<file path="config.mk">
export PLATFORM = asap7
export DESIGN_NAME = cr16_controller
export DESIGN_NICKNAME = d
export VERILOG_FILES = /design/src/rtl/cr16_controller.sv
export SDC_FILE = /design/constraint.sdc
export NUM_CORES = 1
export LEC_CHECK = 0
export BUFFER_PORTS_ARGS = -buffer_cell BUFx4_ASAP7_75t_R
export CORE_MARGIN = 1
export CORE_UTILIZATION = 50
export CORNER = BC
export CTS_CLUSTER_SIZE = 30
export DETAILED_ROUTE_END_ITERATION = 8
export MAX_ROUTING_LAYER = M5
export PLACE_DENSITY = 0.84
export SLEW_MARGIN = 10
export SYNTH_ARGS = -nofsm -noshare
export SYNTH_HDL_FRONTEND = slang
export SYNTH_SLANG_ARGS = --single-unit
export TNS_END_PERCENT = 50
</file>
<file path="constraint.sdc">
# times in ps, capacitances in fF
create_clock -name I_CLK -period 790 [get_ports I_CLK]
set_input_delay 158 -clock I_CLK [delete_from_list [all_inputs] [get_ports I_CLK]]
set_output_delay 158 -clock I_CLK [all_outputs]
set_load 3 [all_outputs]
</file>
<file path="src/rtl/cr16_controller.sv">
// cr16_controller
//
// Control sequencer for cr16_datapath. Fetches 16-bit instructions from a
// synchronous instruction memory, decodes them, and issues one datapath
// operation per instruction using a FETCH -> DECODE -> EXECUTE loop
// (3 cycles per instruction). Conditional branches use the registered
// datapath status flags; the all-ones instruction halts the sequencer
// until reset.
//
// Ports:
//   I_CLK               system clock, rising-edge active
//   I_NRESET            asynchronous active-low reset
//   I_ENABLE            global enable; 0 stalls state, PC and IR
//   I_INSTRUCTION       instruction memory read data (valid the cycle after O_MEM_READ)
//   I_STATUS_FLAGS      datapath flags [0]=C [1]=L [2]=F [3]=Z [4]=N
//   O_PC                instruction address
//   O_MEM_READ          instruction memory read strobe
//   O_REG_WRITE_ENABLE  one-hot register write enable (EXECUTE only)
//   O_REG_A_SELECT      datapath port A register index
//   O_REG_B_SELECT      datapath port B register index
//   O_OPCODE            datapath ALU opcode
//   O_IMMEDIATE         immediate value to the datapath
//   O_IMMEDIATE_SELECT  1 selects O_IMMEDIATE as operand B
//   O_HALTED            1 while in HALT
module cr16_controller #(
    parameter int                  PC_WIDTH  = 16,
    parameter logic [PC_WIDTH-1:0] RESET_PC  = '0,
    parameter logic [3:0]          ALU_ADD   = 4'b0101,
    parameter logic [3:0]          ALU_PASSB = 4'b1101
) (
    input  logic                I_CLK,
    input  logic                I_NRESET,
    input  logic                I_ENABLE,
    input  logic [15:0]         I_INSTRUCTION,
    input  logic [4:0]          I_STATUS_FLAGS,
    output logic [PC_WIDTH-1:0] O_PC,
    output logic                O_MEM_READ,
    output logic [15:0]         O_REG_WRITE_ENABLE,
    output logic [3:0]          O_REG_A_SELECT,
    output logic [3:0]          O_REG_B_SELECT,
    output logic [3:0]          O_OPCODE,
    output logic [15:0]         O_IMMEDIATE,
    output logic                O_IMMEDIATE_SELECT,
    output logic                O_HALTED
);

    localparam logic [1:0] S_FETCH   = 2'd0;
    localparam logic [1:0] S_DECODE  = 2'd1;
    localparam logic [1:0] S_EXECUTE = 2'd2;
    localparam logic [1:0] S_HALT    = 2'd3;

    localparam logic [3:0] OP_REG   = 4'b0000;
    localparam logic [3:0] OP_ADDI  = 4'b0101;
    localparam logic [3:0] OP_MOVI  = 4'b1101;
    localparam logic [3:0] OP_BCOND = 4'b1100;

    localparam logic [15:0]         HALT_WORD = 16'hFFFF;
    localparam logic [PC_WIDTH-1:0] PC_ONE    = PC_WIDTH'(1);

    logic [1:0]          state;
    logic [PC_WIDTH-1:0] pc;
    logic [15:0]         ir;

    // Instruction fields
    logic [3:0] op, rd, ext, rs;
    logic [7:0] imm8;
    assign op   = ir[15:12];
    assign rd   = ir[11:8];
    assign ext  = ir[7:4];
    assign rs   = ir[3:0];
    assign imm8 = ir[7:0];

    // L and F are not used by any branch condition.
    logic unused_flags;
    assign unused_flags = ^I_STATUS_FLAGS[2:1];

    logic flag_c, flag_z, flag_n;
    assign flag_c = I_STATUS_FLAGS[0];
    assign flag_z = I_STATUS_FLAGS[3];
    assign flag_n = I_STATUS_FLAGS[4];

    logic in_execute;
    logic is_halt;
    assign in_execute = (state == S_EXECUTE);
    assign is_halt    = (ir == HALT_WORD);

    // Branch condition, selected by the rd field of a Bcond instruction.
    logic cond_true;
    always_comb begin
        // NOTE: every combinational output gets a default before the case so
        // no path leaves it unassigned, which would infer a latch.
        cond_true = 1'b0;
        case (rd)
            4'd0:    cond_true = flag_z;
            4'd1:    cond_true = ~flag_z;
            4'd2:    cond_true = flag_c;
            4'd3:    cond_true = ~flag_c;
            4'd4:    cond_true = flag_n;
            4'd5:    cond_true = ~flag_n;
            4'd14:   cond_true = 1'b1;
            default: cond_true = 1'b0;
        endcase
    end

    // Displacement is sign-extended to the PC width so backward branches
    // and wrap-around both fall out of plain modulo addition.
    logic [PC_WIDTH-1:0] pc_disp;
    logic [PC_WIDTH-1:0] pc_next;
    assign pc_disp = {{(PC_WIDTH-8){imm8[7]}}, imm8};
    assign pc_next = (op == OP_BCOND && cond_true) ? (pc + pc_disp) : (pc + PC_ONE);

    // Datapath controls, decoded from IR; all zero outside EXECUTE.
    logic do_write;
    always_comb begin
        do_write           = 1'b0;
        O_REG_A_SELECT     = 4'd0;
        O_REG_B_SELECT     = 4'd0;
        O_OPCODE           = 4'd0;
        O_IMMEDIATE        = 16'd0;
        O_IMMEDIATE_SELECT = 1'b0;
        if (in_execute && !is_halt) begin
            case (op)
                OP_REG: begin
                    do_write       = 1'b1;
                    O_OPCODE       = ext;
                    O_REG_A_SELECT = rd;
                    O_REG_B_SELECT = rs;
                end
                OP_ADDI: begin
                    do_write           = 1'b1;
                    O_OPCODE           = ALU_ADD;
                    O_REG_A_SELECT     = rd;
                    O_IMMEDIATE        = {{8{imm8[7]}}, imm8};
                    O_IMMEDIATE_SELECT = 1'b1;
                end
                OP_MOVI: begin
                    do_write           = 1'b1;
                    O_OPCODE           = ALU_PASSB;
                    O_IMMEDIATE        = {8'd0, imm8};
                    O_IMMEDIATE_SELECT = 1'b1;
                end
                default: ;  // Bcond and NOPs issue no datapath operation
            endcase
        end
    end

    // The write is gated by the enable so a stalled EXECUTE never writes;
    // it fires on the single edge where EXECUTE is finally left.
    assign O_REG_WRITE_ENABLE = (do_write && I_ENABLE) ? (16'd1 << rd) : 16'd0;

    // Reset gating keeps the strobe low while reset is held even though
    // the reset state is FETCH.
    assign O_MEM_READ = I_NRESET && I_ENABLE && (state == S_FETCH);
    assign O_PC       = pc;
    assign O_HALTED   = (state == S_HALT);

    always_ff @(posedge I_CLK or negedge I_NRESET) begin
        if (!I_NRESET) begin
            // NOTE: state uses non-blocking assignments so every register
            // samples pre-edge values regardless of statement order.
            state <= S_FETCH;
            pc    <= RESET_PC;
            ir    <= 16'd0;
        end else if (I_ENABLE) begin
            case (state)
                S_FETCH: state <= S_DECODE;
                S_DECODE: begin
                    ir    <= I_INSTRUCTION;
                    state <= S_EXECUTE;
                end
                S_EXECUTE: begin
                    if (is_halt) begin
                        state <= S_HALT;   // PC stays at the halt address
                    end else begin
                        pc    <= pc_next;
                        state <= S_FETCH;
                    end
                end
                default: state <= S_HALT;  // HALT is terminal until reset
            endcase
        end
    end

endmodule

</file>
==> flow_summary.ini <==
[routing]
drtAntennaViolNets = 0
drt-total-wl_um = 1060
dr.pass1.iters = 4
drtIter0Drc = 183
via_per_inst = 6.99
post_drt_wl_per_cell_um = 1.93
drc = 0
via_count = 3840

[placement]
hpwl_um = 811
portBuffers = 84
place_ws_ps = 292
dpl_cell_area_um2 = 56.0
routabilityCongestion = 0.623
dpl.cell_count = 541

[finish]
antennaDiodeCount = 0
finish.utilization = 0.620
area_delta_synth_final_pct = 19.7
final-instance-count-excl-fill = 549
final_net_count = 503
fill_cells = 520
finalInstanceArea_um2 = 56.6
drive_gt1_frac = 0.378

[min_path]
worstHoldPathType = reg -> reg
min_from = O_PC[15]
hold_end = O_PC[15]
hold_depth = 1

[timing]
setup_slack_ps = 259
worstMarginPinSlew_ps = 220
post-route-min-period_ps = 531
rsz0062_at_grt = no
slew_violations = 0
finalSetupTns_ps = 0
setup_viol = 0
fin_skew_ps = 3.97
finalHoldViolations = 0
period_share = 0.673
max_freq_mhz = 1880
maxSlewHeadroom = 0.314

[floorplan]
rows = 35
die_h_um = 11.7
ios = 87
core_area_um2 = 91.3
dieArea_um2 = 137
start_util = 0.518
die_w_um = 11.7

[worst_setup_path]
r2r_start = ir[10]
rr_endpoint = O_PC[14]
path_class = reg -> out
rrSetupSlack_ps = 362
worstPathMaxFanout = 15
crit_required_ps = 632
cp-start-kind = register
worst_ep_arrival_time_ps = 373
reg2regPathDepth = 13
endpoint_kind = primary output

[synthesis]
synth_area_per_cell_um2 = 0.119
yosys_warnings = 1
synth_area_um2 = 47.3
synthCells = 397
netlist_top_cells_count = AO21x1, INVx1, BUFx2, DFFASRHQNx1
ys_seq_area_frac = 0.273
synthTopCellsByArea = DFFASRHQNx1, AO21x1, AND3x1
synthDistinctLibCells = 39
synth_area_leader_cell = DFFASRHQNx1
async_flop_share = 1.00
ys_ff_latch = 34
synth-main-ff-cell = DFFASRHQNx1
netlist.area_leader.share = 0.273

[clock_tree]
cts_setup_buffers = 0
cts_root_buf = BUFx2
cts_tree = built
clkLatencyLatePin_ps = 41
holdBufCountCts = 0
ctsResizeCount = 0
numCtsBuffers = 5
clock_sinks = 34
cts.clk_slew.worst_paths_ps = 30
htree_levels = 2
cts_max_path_buffers = 2

[power_and_ir_drop]
leakagePower_uw = 0.0343
power_density_nw_per_um2 = 8570
ir_drop_mv = 2.08

[outcome]
outcome = finished clean

[grt]
grt_usage = 0.124
grt_pass1_wl_um = 1700
grt_pass1_vias = 3567
grt_overflow = 0
grt_max_degree = 36

[run]
drv_cap = 0
-- sequential cells by signal, summed over array words and instances, names as in the netlist --
name and count:
O_PC 16, ir 16, state 2
-- worst max-delay path, cell delays in order, from the launching register on --
cell         delay [ps]
DFFASRHQNx1          77
OR4x1                36
OR5x1                35
NOR2x1               15
NOR2x1               14
AND3x1               44
NAND2x1              48
INVx1                14
AO32x1               24
BUFx4                21
-- worst max path at each step --
stage          cells past startpoint  slack (ps)               from           to
6_report                           9         259             ir[10]  O_OPCODE[3]
5_1_grt                            9         248             ir[10]  O_OPCODE[3]
4_1_cts                            9         263             ir[10]  O_OPCODE[3]
3_5_place_dp                      14         292  I_STATUS_FLAGS[4]     O_PC[12]
3_3_place_gp                      13         297  I_STATUS_FLAGS[0]     O_PC[14]
2_1_floorplan                     13         333  I_STATUS_FLAGS[0]     O_PC[14]
-- logic make-up (layout without fill, tap and decap cells) --
kind of cell	Yosys count	after routing	synth area share
AOI/OAI and AO/OA	85	85	0.205
xor gates and xnor gates	22	22	0.0755
adders and majority gates	6	6	0.0182
buffers and inverters	84	133	0.109
DFF	34	34	0.273
other	1	34	0.000925
and+or+nand+nor	165	165	0.319
-- cell usage in the layout, fill, tap and decap left out, types with 6 or more instances in the layout --
master	netlist	layout
TIEHIx1	1	34
AND4x1	13	13
OAI21x1	6	6
XNOR2x2	17	17
AOI21x1	6	6
AOI211x1	6	6
OR5x1	8	8
OR2x2	19	19
AND3x1	32	32
INVx1	40	40
DFFASRHQNx1	34	34
OA21x2	9	9
AO21x1	40	40
NOR2x1	32	32
AND2x2	26	26
BUFx4	0	84
OR4x1	12	12
OR3x1	16	16
-- metrics by stage --
step	hold slack, ps	power (uW)
final	52.8	485
after global routing	55.2	503
after floorplan	50.6	411
after detailed placement	52.9	448
after global placement	52.1	442
after CTS	53.4	485
-- layout make-up --
class	instances	area, um^2	share of cell area
Multi-Input combinational cell	278	29.2	0.516
Sequential cell	34	12.9	0.228
Timing Repair Buffer	84	8.57	0.151
Tap cell	70	2.04	0.0361
Inverter	41	1.81	0.0319
Tie cell	34	1.49	0.0263
Clock buffer	5	0.365	0.00644
Clock inverter	3	0.248	0.00438
-- power by group --
group	switching [uW]	total, uW	leakage (uW)	internal (uW)
combinational	128	272	0.0299	143
clock	26.4	37.6	0.000397	11.2
sequential	74.2	176	0.00399	102
total	229	485	0.0343	257
-- layer usage --
layer  routed length, um  vias to the layer above  track usage
M5                    37                        0       0.0262
M1                     -                     1480            -
M2                   376                     2038        0.211
M7                     0                        -            -
M3                   519                      272        0.191
M6                     0                        0            -
M4                   126                       50       0.0356
No activity file was read; power rests on OpenSTA's default activity.
